$ cat src/rtl/obs_pkg.sv
// Shared types and constants for the observer dump sequencer.
// The item list walks PC, IR, the ALU operands/result and then the
// sixteen general registers, each selected through mode/select lines.
package obs_pkg;

  // Observer data word and register-select widths
  localparam int REG_W      = 32;
  localparam int REG_ADDR_W = 5;
  localparam int INDEX_W    = 5;
  localparam int CNT_W      = 4;

  localparam logic [REG_W-1:0] ZERO_WORD = '0;

  // Item list layout: 0 PC, 1 IR, 2..4 ALU, 5..20 registers 0..15
  localparam logic [INDEX_W-1:0] ITEM_LAST = 5'd20;
  localparam logic [INDEX_W-1:0] ALU_BASE  = 5'd2;
  localparam logic [INDEX_W-1:0] REG_BASE  = 5'd5;

  // Observer mode select codes
  localparam logic [2:0] MODE_PC  = 3'd0;
  localparam logic [2:0] MODE_IR  = 3'd1;
  localparam logic [2:0] MODE_ALU = 3'd2;
  localparam logic [2:0] MODE_REG = 3'd3;

  typedef enum logic [2:0] {
    ST_IDLE = 3'd0,
    ST_SET  = 3'd1,
    ST_WAIT = 3'd2,
    ST_OUT  = 3'd3,
    ST_HOLD = 3'd4,
    ST_DONE = 3'd5
  } state_t;

  // Index of the item following idx in the dump order
  function automatic logic [INDEX_W-1:0] next_index(input logic [INDEX_W-1:0] idx);
    return idx + 5'd1;
  endfunction

endpackage

$ cat src/rtl/obs_item_map.sv
// Combinational lookup from dump item index to the observer mode and
// register/ALU select that expose that item on data_i.
module obs_item_map
  import obs_pkg::*;
(
  input  logic [INDEX_W-1:0]    i_index,
  output logic [2:0]            o_mode,
  output logic [REG_ADDR_W-1:0] o_sel
);

  logic [INDEX_W-1:0] w_alu_off;
  logic [INDEX_W-1:0] w_reg_off;

  assign w_alu_off = i_index - ALU_BASE;
  assign w_reg_off = i_index - REG_BASE;

  // Decode index into {mode, sel}; out-of-range indices park on PC
  always_comb begin
    o_mode = MODE_PC;
    o_sel  = '0;
    if (i_index < ALU_BASE) begin
      o_mode = (i_index == 5'd0) ? MODE_PC : MODE_IR;
    end else if (i_index < REG_BASE) begin
      o_mode = MODE_ALU;
      // ALU view order is operand A, operand B, then result
      case (w_alu_off)
        5'd0:    o_sel = 5'd1;
        5'd1:    o_sel = 5'd2;
        default: o_sel = 5'd0;
      endcase
    end else if (i_index <= ITEM_LAST) begin
      o_mode = MODE_REG;
      o_sel  = w_reg_off;
    end
  end

endmodule

$ cat src/rtl/observer_seq.sv
// Observer dump sequencer: steps the observer through every item,
// waits for the selected path to settle, captures data_i and offers
// it downstream with a valid/ready handshake, optionally pausing for
// a manual step between items.
module observer_seq
  import obs_pkg::*;
#(
  parameter int SETTLE     = 2,
  parameter bit MANUAL_DEF = 1'b0
) (
  input  logic                  clk,
  input  logic                  rst,
  input  logic                  start_i,
  input  logic                  abort_i,
  input  logic                  manual_i,
  input  logic                  step_i,
  input  logic [REG_W-1:0]      data_i,
  input  logic                  ready_i,
  output logic [2:0]            mode_o,
  output logic [REG_ADDR_W-1:0] reg_sel_o,
  output logic                  valid_o,
  output logic [REG_W-1:0]      data_o,
  output logic [4:0]            tag_o,
  output logic                  busy_o,
  output logic                  done_o
);

  // The settle counter is CNT_W bits wide, which bounds SETTLE
  if (SETTLE < 1 || SETTLE > 15) begin : g_settle_range
    $error("observer_seq: SETTLE must be within 1..15");
  end

  localparam logic [CNT_W-1:0] CNT_LOAD = CNT_W'(SETTLE - 1);

  state_t                  r_state;
  logic [INDEX_W-1:0]      r_index;
  logic [CNT_W-1:0]        r_cnt;
  logic                    r_manual;
  logic [INDEX_W-1:0]      w_map_idx;
  logic [2:0]              w_mode;
  logic [REG_ADDR_W-1:0]   w_sel;
  logic                    w_last;

  // Index of the item about to enter SET: item 0 from IDLE, else the next one
  always_comb begin
    w_map_idx = next_index(r_index);
    if (r_state == ST_IDLE) begin
      w_map_idx = '0;
    end
  end

  assign w_last = (r_index == ITEM_LAST);

  obs_item_map u_item_map (
    .i_index (w_map_idx),
    .o_mode  (w_mode),
    .o_sel   (w_sel)
  );

  // Dump FSM with registered outputs; abort has priority over every handshake
  always_ff @(posedge clk or posedge rst) begin
    if (rst) begin
      r_state   <= ST_IDLE;
      r_index   <= '0;
      r_cnt     <= '0;
      r_manual  <= MANUAL_DEF;
      mode_o    <= MODE_PC;
      reg_sel_o <= '0;
      valid_o   <= 1'b0;
      data_o    <= ZERO_WORD;
      tag_o     <= '0;
      busy_o    <= 1'b0;
      done_o    <= 1'b0;
    end else begin
      r_manual <= manual_i;
      done_o   <= 1'b0;
      if (abort_i && (r_state != ST_IDLE)) begin
        r_state   <= ST_IDLE;
        r_index   <= '0;
        r_cnt     <= '0;
        mode_o    <= MODE_PC;
        reg_sel_o <= '0;
        valid_o   <= 1'b0;
        busy_o    <= 1'b0;
      end else begin
        case (r_state)
          ST_IDLE: begin
            if (start_i) begin
              r_state   <= ST_SET;
              r_index   <= '0;
              mode_o    <= w_mode;
              reg_sel_o <= w_sel;
              busy_o    <= 1'b1;
            end
          end
          ST_SET: begin
            r_cnt   <= CNT_LOAD;
            r_state <= ST_WAIT;
          end
          ST_WAIT: begin
            if (r_cnt == '0) begin
              data_o  <= data_i;
              tag_o   <= r_index;
              valid_o <= 1'b1;
              r_state <= ST_OUT;
            end else begin
              r_cnt <= r_cnt - 1'b1;
            end
          end
          ST_OUT: begin
            // Item stays frozen until downstream takes it
            if (ready_i) begin
              valid_o <= 1'b0;
              if (w_last) begin
                r_state <= ST_DONE;
                done_o  <= 1'b1;
              end else if (r_manual) begin
                r_state <= ST_HOLD;
              end else begin
                r_index   <= w_map_idx;
                mode_o    <= w_mode;
                reg_sel_o <= w_sel;
                r_state   <= ST_SET;
              end
            end
          end
          ST_HOLD: begin
            if (step_i) begin
              r_index   <= w_map_idx;
              mode_o    <= w_mode;
              reg_sel_o <= w_sel;
              r_state   <= ST_SET;
            end
          end
          ST_DONE: begin
            r_state   <= ST_IDLE;
            r_index   <= '0;
            mode_o    <= MODE_PC;
            reg_sel_o <= '0;
            busy_o    <= 1'b0;
          end
          default: begin
            r_state   <= ST_IDLE;
            r_index   <= '0;
            mode_o    <= MODE_PC;
            reg_sel_o <= '0;
            valid_o   <= 1'b0;
            busy_o    <= 1'b0;
          end
        endcase
      end
    end
  end

endmodule
$ cat config.mk
export PLATFORM = ihp-sg13g2
export DESIGN_NAME = observer_seq
export DESIGN_NICKNAME = d
export VERILOG_FILES = /design/src/rtl/obs_pkg.sv /design/src/rtl/obs_item_map.sv /design/src/rtl/observer_seq.sv
export SDC_FILE = /design/constraint.sdc
export NUM_CORES = 1
export LEC_CHECK = 0
export ABC_AREA = 1
export BUFFER_PORTS_ARGS = -buffer_cell sg13g2_buf_2
export CAP_MARGIN = 20
export CORE_ASPECT_RATIO = 1.25
export CORE_MARGIN = 22
export CORE_UTILIZATION = 55
export DETAILED_ROUTE_END_ITERATION = 10
export HOLD_SLACK_MARGIN = 0.08
export PLACE_DENSITY = 0.85
export SYNTH_ARGS = -nofsm -noshare
export SYNTH_HDL_FRONTEND = slang
export SYNTH_SLANG_ARGS = --single-unit
$ cat constraint.sdc
create_clock -name clk -period 5.4 [get_ports clk]
set_clock_uncertainty 0.15 [all_clocks]
set_input_delay 1.08 -clock clk [delete_from_list [all_inputs] [get_ports clk]]
set_output_delay 1.08 -clock clk [all_outputs]
set_load 0.01 [all_outputs]
==> run metrics, run 1 <==
status=complete, but fails checks; failing checks=max-fanout violations; I/O Pins=87; core area=8620 µm²; pwr dens=254 nW/µm²; CTS max path bufs=2; Iteration-0 DRC Markers=111; Post-Synthesis Cells=257; initial core utilization=57.3%; sequential area share after synthesis=58.5%; multi-input logic area=1730 µm²; Critical Path RT=5.40 ns; final hold vios=0; fraction of layout cells with a size suffix above 1=31.8%; HP Class=reg -> reg; vias in the first global route=2159; critical path class=in -> async; Pre-antenna DRT Iters=4; Die X=129 µm; largest net degree at the start of global routing=17; Seq. cell area=2890 µm²; Root Driver=buf_4; most common cell after layout, fill and taps aside=buf_2; routed vias=2066; Routability Congestion=0.535; clock tree sinks=59; Layout Cells excl Fill=371; Worst R2R Path Depth=7; Seq cells post-synth=59; startpoint type of the worst setup path=primary input; CTS resizes=0; max-fanout violation count=1; post-CTS setup buffers=0; Residual DRC=0; DRT antenna net count=0; Static Leak=203 nW; count of cell types in the netlist=27; DIE AREA=19300 µm²; hold buffers post-CTS=0; Tmin final=2.14 ns; synthesized area=4940 µm²; WL final=9.53 mm; fin crit share=39.7%; GRT Overall Usage=7.07%; Layout Nets=407; unrepaired setup endpoints after global routing=no; total number of placement rows=27; f_max=467 MHz; WL/cell=25.7 µm; most frequent cells in the layout=84 x buf_2, 59 x dfrbpq_1, 47 x nand2_1; antenna violations before repair=0; P&R area growth vs syn=23.3%; Slew Limit Fails=0; Die Span Y=150 µm; CTS Buf Count=17; DP Wirelength=7.69 mm; syn avg cell area=19.2 µm²; setup_tns=0 ns; placed insts=349; grt ovf=0; Worst setup EP type=asynchronous set/reset pin; worst path arrival time=2.14 ns; # setup viols final=0; Core Util, Final=70.7%; Total Power=1.55 mW; Least-Margin Pin Slew=0.249 ns; DR vias/cell=5.57; CTS H-Tree Depth=4; Skew-Pair Late Insertion Delay=0.33 ns; Relative slew margins=90.1%; CP Max Fanout=8; Worst Hold Depth=2; port bufs=84; yosys synthesis warning count=1; CTS tree=done; ys flop type=dfrbpq_1; first-pass GRT wire length=14.4 mm; n_diodes=0; clock slew at reported path FFs=0.03 ns; Tapcells=0; worst vdd ir=2270 µV; Max-cap violations=0; Fillers=403
-- Yosys cell counts, drive strengths merged, types with 2 or more instances --
| master | n | area (µm²) |
|---|---|---|
| dfrbpq | 59 | 2890 |
| nand2 | 53 | 406 |
| mux2 | 33 | 599 |
| inv | 23 | 161 |
| o21ai | 20 | 181 |
| nor2 | 18 | 145 |
| nand3 | 17 | 154 |
| buf | 9 | 151 |
| nor3 | 6 | 61.7 |
| a21oi | 5 | 45.4 |
| nor2b | 5 | 49.0 |
| nand2b | 4 | 41.7 |
| nand4 | 2 | 21.8 |
-- critical path, stage by stage --
cell and delay, ns:
buf_2 0.06, inv_1 0.11, buf_1 0.18, buf_1 0.22, buf_1 0.24, buf_1 0.25
-- final cells by class --
cell class,instances,area share (%)
multi-input combinational,165,28.4
tie,2,0.238
timing repair buffer,100,14.4
clock buffer,17,6.43
clock inverter,5,0.446
sequential,59,47.4
inverter,23,2.65
-- flip-flops by register name (all words and copies together) (netlist names) --
name and cells:
valid_o 1, done_o 1, r_cnt 4, r_manual 1, data_o 32, busy_o 1
r_state 3, reg_sel_o 4, mode_o 2, r_index 5, tag_o 5
-- worst paths after layout --
| kind | start | end | slack, ns |
|---|---|---|---|
| max | rst | reg_sel_o[2]$_DFFE_PP0P_ | 3.26 |
| min | r_cnt[3]$_DFFE_PP0P_ | r_cnt[3]$_DFFE_PP0P_ | 0.12 |
| max reg2reg | r_state[2]$_DFFE_PP0P_ | data_o[0]$_DFFE_PP0P_ | 3.69 |
| min reg2reg | r_cnt[3]$_DFFE_PP0P_ | r_cnt[3]$_DFFE_PP0P_ | 0.12 |
| max in group clk | abort_i | data_o[0]$_DFFE_PP0P_ | 3.27 |
| min in group asynchronous | rst | data_o[0]$_DFFE_PP0P_ | 0.91 |
-- stage by stage --
stage	area [µm²]	worst slack (ns)	hold WS (ns)
4_1_cts	6100	3.25	0.123
2_1_floorplan	4950	2.93	0.0965
5_1_grt	6100	3.16	0.145
6_report	6100	3.26	0.121
3_5_place_dp	5680	2.93	0.113
3_3_place_gp	5680	2.95	0.105
-- report_power, final --
part | total [mW] | switching [mW] | internal (mW)
Clock | 0.345 | 0.120 | 0.225
Combinational | 0.363 | 0.187 | 0.177
Sequential | 0.841 | 0.0515 | 0.790
Total | 1.55 | 0.358 | 1.19
-- cells by family (layout without fill, tap and decap cells) --
kind of cell,count (synthesis),after routing,share of synthesized area (%)
and+or+nand+nor,106,106,18.1
DFF,59,59,58.5
muxes,33,33,12.1
buffers and inverters,32,145,6.31
AOI/OAI and AO/OA,25,25,4.59
other,1,2,0.147
xor gates and xnor gates,1,1,0.294
-- metal layers --
layer	wire [µm]	track usage, %	vias up	part of all wire (%)
Metal1	-	-	1118	-
Metal2	4970	17.5	915	52
Metal3	4400	11.4	33	46
Metal4	154	0	0	1.6
Metal5	0	0	-	0
Note: power is estimated with default switching activity, not from simulation.
==> inputs of run 2 (changes only) <==
--- a/config.mk
+++ b/config.mk
@@ -5,15 +5,15 @@
 export SDC_FILE = /design/constraint.sdc
 export NUM_CORES = 1
 export LEC_CHECK = 0
-export ABC_AREA = 1
+export ABC_AREA = 0
 export BUFFER_PORTS_ARGS = -buffer_cell sg13g2_buf_2
 export CAP_MARGIN = 20
 export CORE_ASPECT_RATIO = 1.25
 export CORE_MARGIN = 22
-export CORE_UTILIZATION = 55
+export CORE_UTILIZATION = 47
 export DETAILED_ROUTE_END_ITERATION = 10
 export HOLD_SLACK_MARGIN = 0.08
-export PLACE_DENSITY = 0.85
+export PLACE_DENSITY = 0.78
 export SYNTH_ARGS = -nofsm -noshare
 export SYNTH_HDL_FRONTEND = slang
 export SYNTH_SLANG_ARGS = --single-unit
==> constraint.sdc (replaced) <==
create_clock -name clk -period 1.94 [get_ports clk]
set_clock_uncertainty 0.15 [all_clocks]
set_input_delay 0.388 -clock clk [delete_from_list [all_inputs] [get_ports clk]]
set_output_delay 0.388 -clock clk [all_outputs]
set_load 0.01 [all_outputs]
==> run 2 against run 1 <==
Against the previous run: the flow still finishes with violations (max-fanout violations); global-route usage is 0.79 points lower; via count down 0.58%; count of clock-buffer cells in the layout did not move; final area is 1.5% higher; hold slack got worse by 0.016 ns; final cell count is 2.7% lower; sequential share of layout area fell by 0.71 points; core utilization down 11 points; power grew to 2.8 times the previous value; sequential power rose to 2.8 times the previous value; critical endpoint is now r_index[3]$_DFFE_PP0P_.
==> run metrics, run 2 <==
status=complete, but fails checks; failing checks=max-fanout violations; Crit path top cell by count=nand2b_1; Max-cap violations=0 (unchanged); CTS max path bufs=2 (unchanged); Total Power=4.31 mW (+180%); sequential area share after synthesis=58.7% (+0.17 points); grt ovf=0 (unchanged); synthesized area=4930 µm² (-0.29%); Critical Path RT=1.98 ns (-3.42 ns); count of cell types in the netlist=28 (+3.7%); Root Driver=buf_4; fin crit share=78.6%; Largest stage delay, worst path=0.24 ns (about the same); largest net degree at the start of global routing=17 (unchanged); CTS Buf Count=17 (unchanged); top cells by area, synth=dfrbpq_1 59%, mux2_1 16%, o21ai_1 4.8%, nand2b_1 2.2%, nor2_1 1.9%; startpoint type of the worst setup path=flop; Skew-Pair Late Insertion Delay=0.32 ns (about the same); unrepaired setup endpoints after global routing=no; Biggest register=data_o; Tmin final=1.53 ns; DP Wirelength=7.68 mm (-0.17%); Iteration-0 DRC Markers=134 (+21%); I/O Pins=87 (unchanged); Synth top cells by count=59 x dfrbpq_1, 43 x mux2_1, 26 x o21ai_1; routed vias=2054 (-0.58%); DRT Metal2 WL=5.11 mm (+2.7%); post-CTS setup buffers=0 (unchanged); Seq cells post-synth=59 (unchanged); Core Util, Final=59.8% (-11 points); pwr dens=697 nW/µm² (+170%); Largest regs=data_o: 32 flops, r_index: 5 flops, tag_o: 5 flops; number of flip-flops in the largest register=32 (unchanged); dpl cell area=5720 µm² (+0.77%); CP Max Fanout=7 (-1); syn avg cell area=20.6 µm² (+7.2%); clock tree sinks=59 (unchanged); vias in the first global route=2150 (-0.42%); Residual DRC=0 (unchanged); final instance area=6190 µm² (+1.5%); ys flop type=dfrbpq_1; clock slew at reported path FFs=0.03 ns (about the same); DR vias/cell=5.69 (+2.2%); n_diodes=0 (unchanged); Least-Margin Pin Slew=0.358 ns (+0.109 ns); Pre-antenna DRT Iters=4 (unchanged); WL final=9.65 mm (+1.3%); # setup viols final=0 (unchanged); max-fanout violation count=1 (unchanged); critical path class=reg -> reg; Critical Path, Cell by Cell=buf_1, nor2b_1, a22oi_1, nand2b_1, nand2b_1, o21ai_1; CTS resizes=0 (unchanged); port bufs=84 (unchanged); first-pass GRT wire length=14.6 mm (+1.7%); top-count cell post-synth=dfrbpq_1; Crit-path slowest cell=dfrbpq_1; worst vdd ir=6100 µV (+170%); Tapcells=0 (unchanged); Slew Limit Fails=0 (unchanged); DRT antenna net count=0 (unchanged); worst path arrival time=1.57 ns (-0.57 ns); most frequent cells in the layout=85 x buf_2, 59 x dfrbpq_1, 43 x mux2_1; initial core utilization=47.6% (-9.7 points); yosys synthesis warning count=1 (unchanged); GRT Overall Usage=6.27% (-0.79 points); Metal3 wire len=4.32 mm (-1.8%); Routability Congestion=0.543 (+1.4%); Yosys top cell area share=58.7% (+0.17 points); Worst setup EP type=flop; most common cell after layout, fill and taps aside=buf_2; total number of placement rows=30 (+11%); WL/cell=26.7 µm (+4.1%); core area=10300 µm² (+20%); Relative slew margins=85.7% (-4.3 points); Die Span Y=158 µm (+5.7%); fraction of layout cells with a size suffix above 1=29.6% (-2.2 points); largest area contributor in the netlist=dfrbpq_1; Layout Nets=397 (-2.5%); Static Leak=304 nW (+50%); final hold vios=0 (unchanged); Post-Synthesis Cells=239 (-7.0%); f_max=656 MHz; CTS H-Tree Depth=4 (unchanged); DR WL Metal4=223 µm (+45%); antenna violations before repair=0 (unchanged); HP Class=in -> reg; hold buffers post-CTS=1 (+1); final hold slack=0.105 ns (-0.0157 ns); setup_tns=0 ns (unchanged); P&R area growth vs syn=25.6%; DIE AREA=21500 µm² (+11%); Die X=136 µm (+5.3%); CTS tree=done
[run 2: changes by cell type in the layout (fill, tap and decap cells not counted), moves of 6 or more]
cell | previous run | this run
mux2_1 | 33 | 43
nand2b_1 | 3 | 12
inv_1 | 24 | 14
nand3_1 | 17 | 5
buf_1 | 16 | 26
nand2_1 | 47 | 11
o21ai_1 | 20 | 26
or2_1 | 0 | 6
[run 2: through the flow]
step	std cells	worst slack (ns)
floorplan	240	0.159
global placement	336	0.311
detailed placement	336	0.255
CTS	359	0.437
global route	361	0.282
finish	361	0.415
[run 2: critical path, delay by kind of cell (launching register included)]
family                 cells  cell delay, ns
AOI/OAI and AO/OA          2            0.31
buffers and inverters      1            0.17
DFF                        1            0.24
and+or+nand+nor            3            0.51
[run 2: power by group]
group          total (mW)  switching, mW  internal [mW]
Clock               0.971          0.344          0.627
Combinational        1.01          0.473          0.539
Sequential           2.33          0.134           2.19
Total                4.31          0.950           3.36
[run 2: logic make-up after synthesis]
kind of cell / count (synthesis) / share of synthesized area, %
and+or+nand+nor: 73 / 13.2
buffers and inverters: 24 / 4.53
other: 1 / 0.147
DFF: 59 / 58.7
muxes: 43 / 15.8
AOI/OAI and AO/OA: 39 / 7.62
[run 2: path summary, 6_finish.rpt]
path                            slack (ns)  depth (start not counted)                endpoint              startpoint
worst max-delay path                  0.41                          6  r_index[3]$_DFFE_PP0P_  r_state[2]$_DFFE_PP0P_
worst min-delay path                  0.11                          2   data_o[5]$_DFFE_PP0P_               data_i[5]
worst max register to register        0.41                          6  r_index[3]$_DFFE_PP0P_  r_state[2]$_DFFE_PP0P_
worst min register to register        0.15                          2    r_cnt[3]$_DFFE_PP0P_    r_cnt[3]$_DFFE_PP0P_
max in group asynchronous             0.91                          4  data_o[29]$_DFFE_PP0P_                     rst
min in group asynchronous             0.24                          2  data_o[16]$_DFFE_PP0P_                     rst
[run 2: area by class of cell]
type                       instances  area (µm²)
clock inverter                     5        27.2
multi-input combinational        155        1810
clock buffer                      17         392
fill                             535        4150
tie                                2        14.5
timing repair buffer             114        1010
sequential                        59        2890
inverter                           9        49.0
[run 2: per-layer routing]
metal   track usage [%]  part of all wire, %
Metal2             16.1                   53
Metal3             9.63                   45
Metal4                0                  2.3
Metal5                0                    0
==> inputs of run 3 (changes only) <==
--- a/config.mk
+++ b/config.mk
@@ -5,15 +5,15 @@
 export SDC_FILE = /design/constraint.sdc
 export NUM_CORES = 1
 export LEC_CHECK = 0
-export ABC_AREA = 0
+export ABC_AREA = 1
 export BUFFER_PORTS_ARGS = -buffer_cell sg13g2_buf_2
 export CAP_MARGIN = 20
 export CORE_ASPECT_RATIO = 1.25
 export CORE_MARGIN = 22
-export CORE_UTILIZATION = 47
+export CORE_UTILIZATION = 52
 export DETAILED_ROUTE_END_ITERATION = 10
 export HOLD_SLACK_MARGIN = 0.08
-export PLACE_DENSITY = 0.78
+export PLACE_DENSITY = 0.81
 export SYNTH_ARGS = -nofsm -noshare
 export SYNTH_HDL_FRONTEND = slang
 export SYNTH_SLANG_ARGS = --single-unit
==> constraint.sdc (replaced) <==
create_clock -name clk -period 1.5 [get_ports clk]
set_clock_uncertainty 0.15 [all_clocks]
set_input_delay 0.3 -clock clk [delete_from_list [all_inputs] [get_ports clk]]
set_output_delay 0.3 -clock clk [all_outputs]
set_load 0.01 [all_outputs]
==> run 3 against run 2 <==
Against the previous run: first-iteration DRC count is 54% higher; worst setup slack got worse by 0.34 ns; the flow still finishes with violations (max-fanout violations); largest power group unchanged; power grew 36%.
==> run metrics, run 3 (synthesis gave the netlist of run 1 again) <==
# setup viols final=0 (unchanged); Pint=4.40 mW (+31%); most common cell after layout, fill and taps aside=buf_2; I/O Pins=87 (unchanged); placed insts=356 (+6.0%); Switching Share=24.9% (+2.9 points); register share of total power=52.2% (-1.8 points); Static Leak=214 nW (-30%); n_diodes=0 (unchanged); CTS H-Tree Depth=4 (unchanged); multi-input logic area=1740 µm² (-3.7%); HP Class=in -> reg; Critical Path RT=1.54 ns (-0.44 ns); Core Util, Final=74.3% (+14 points); Root Driver=buf_4; Crit path top cell by count=nand2b_1; number of flip-flops in the largest register=32 (unchanged); startpoint type of the worst setup path=flop; Switching Power=1.46 mW (+54%); fraction of layout cells with a size suffix above 1=32.0% (+2.3 points); most frequent cells in the layout=91 x buf_2, 58 x dfrbpq_1, 47 x nand2_1; CP Max Fanout=8 (+1); Relative slew margins=90.7% (+4.9 points); Crit-path slowest cell=dfrbpq_1; core area=9200 µm² (-11%); worst vdd ir=6000 µV (-1.6%); Slew Limit Fails=0 (unchanged); pwr dens=859 nW/µm² (+23%); dpl cell area=5780 µm² (+1.0%); DR WL Metal4=226 µm (+1.3%); Skew-Pair Late Insertion Delay=0.32 ns (about the same); Layout Cells excl Fill=416 (+15%); Iteration-0 DRC Markers=207 (+54%); first-pass GRT wire length=18.9 mm (+29%); Layout Nets=452 (+14%); failing checks=max-fanout violations; final hold vios=0 (unchanged); DR vias/cell=5.85 (+2.8%); initial core utilization=53.7% (+6.1 points); Critical Path, Cell by Cell=nor2_1, nand4_1, buf_4, nand2b_1, nand2b_1, nand3_1, buf_8, buf_1, nand2_1, o21ai_1; Max-cap violations=0 (unchanged); clock tree sinks=59 (unchanged); Least-Margin Pin Slew=0.234 ns (-0.124 ns); DRT Metal2 WL=7.29 mm (+43%); DRT antenna net count=0 (unchanged); Worst setup startpoint=r_index[0]$_DFFE_PP0P_; CTS tree=done; DP Wirelength=8.16 mm (+6.3%); Tapcells=0 (unchanged); Total Power=5.87 mW (+36%); family with the most delay on the worst path=simple AND/OR/NAND/NOR gates; final worst slack=0.0737 ns (-0.341 ns); routed vias=2434 (+19%); DIE AREA=20100 µm² (-6.6%); Largest stage delay, worst path=0.23 ns (about the same); CTS Buf Count=17 (unchanged); Pre-antenna DRT Iters=4 (unchanged); pre-CTS setup slack=0.0477 ns (-0.207 ns); status=complete, but fails checks; Worst Path Buf+Inv=3 (+2); WL/cell=30.4 µm (+14%); clock slew at reported path FFs=0.03 ns (about the same); Worst setup EP type=flop; largest net degree at the start of global routing=17 (unchanged); vias in the first global route=2476 (+15%); total number of placement rows=28 (-6.7%); Metal3 wire len=5.14 mm (+19%); critical path class=reg -> reg; Seq. cell area=2890 µm² (about the same); Die X=131 µm (-3.2%); combinational group share of total power=25.9% (+2.4 points); CTS max path bufs=2 (unchanged); highest routed layer=Metal4; Routability Congestion=0.600 (+10%); grt ovf=0 (unchanged); worst path arrival time=1.47 ns (-0.10 ns); final instance area=6830 µm² (+10%); RR Startpoint=r_index[0]$_DFFE_PP0P_; Residual DRC=0 (unchanged); Biggest register=data_o; HP Start=abort_i; fin crit share=95.1% (+16 points); Die Span Y=153 µm (-3.5%); port bufs=84 (unchanged); antenna violations before repair=0 (unchanged); GRT Overall Usage=8.81% (+2.5 points); Tmin final=1.43 ns (-0.0991 ns); Fillers=360 (-33%); max-fanout violation count=1 (unchanged); f_max=701 MHz (+6.9%); Largest regs=data_o: 32 flops, r_index: 5 flops, tag_o: 5 flops; WL final=12.7 mm (+31%); clock power share=22.0% (-0.5 points); P&R area growth vs syn=38.1%
==> run 3: changes by cell type in the layout (fill, tap and decap cells not counted), sizes merged, moves of 3 or more <==
cell,previous run,this run
nand2b,12,4
a21o,3,0
nand3,5,17
dlygate4sd3,3,36
and2,4,0
nand2,12,53
or2,6,0
a22oi,3,0
nor2,15,18
mux2,43,33
o21ai,26,20
inv,14,28
==> run 3: power by group through the flow <==
stage	Sequential, mW	Combinational [mW]	Clock (mW)
after floorplan	3.11	0.751	0
after global placement	3.02	1.37	0
after detailed placement	3.05	1.39	0
after CTS	3.03	1.47	1.28
after global routing	3.09	1.64	1.37
final	3.06	1.52	1.29
==> run 3: per-stage QoR <==
stage / setup TNS (ns) / hold slack, ns
floorplan: 0 / 0.0965
global placement: 0 / 0.110
detailed placement: 0 / 0.121
CTS: 0 / 0.0843
global route: -0.00629 / 0.100
finish: 0 / 0.102
==> run 3: cell type report <==
cell class	instances	area share, %
flip-flops and latches	59	42.4
repair buffers	145	23.4
clock inverters	5	0.399
multi-input cells	165	25.5
inverters	23	2.39
clock buffers	17	5.74
tie cells	2	0.213
==> run 3: repair_timing <==
| action | CTS | global route |
|---|---|---|
| hold endpoints to repair | 37 | 0 |
| setup endpoints to repair | 0 | 45 |
| gates resized for setup | 0 | 3 |
| setup buffers | 0 | 2 |
| hold buffers | 36 | 0 |
==> run 3: per-layer routing <==
| metal | global-route usage, % | up-vias |
|---|---|---|
| Metal2 | 24.2 | 1172 |
| Metal3 | 12.5 | 52 |
| Metal1 | - | 1210 |
| Metal5 | 0 | - |
| Metal4 | 0 | 0 |
==> run 3: final timing paths <==
path                                            end  slack [ns]  cells past startpoint
min in group asynchronous    data_o[16]$_DFFE_PP0P_        0.22                      3
max in group asynchronous     data_o[0]$_DFFE_PP0P_        0.68                      4
min reg2reg                    tag_o[4]$_DFFE_PP0P_        0.14                      2
max reg2reg                reg_sel_o[2]$_DFFE_PP0P_        0.07                     10
max                        reg_sel_o[2]$_DFFE_PP0P_        0.07                     10
min                          r_state[1]$_DFFE_PP0P_        0.10                      4
==> run 3: worst min-delay path, stage by stage <==
cell and delay, ns:
buf_2 0.07, nor2_1 0.05, inv_1 0.05, a21oi_1 0.07
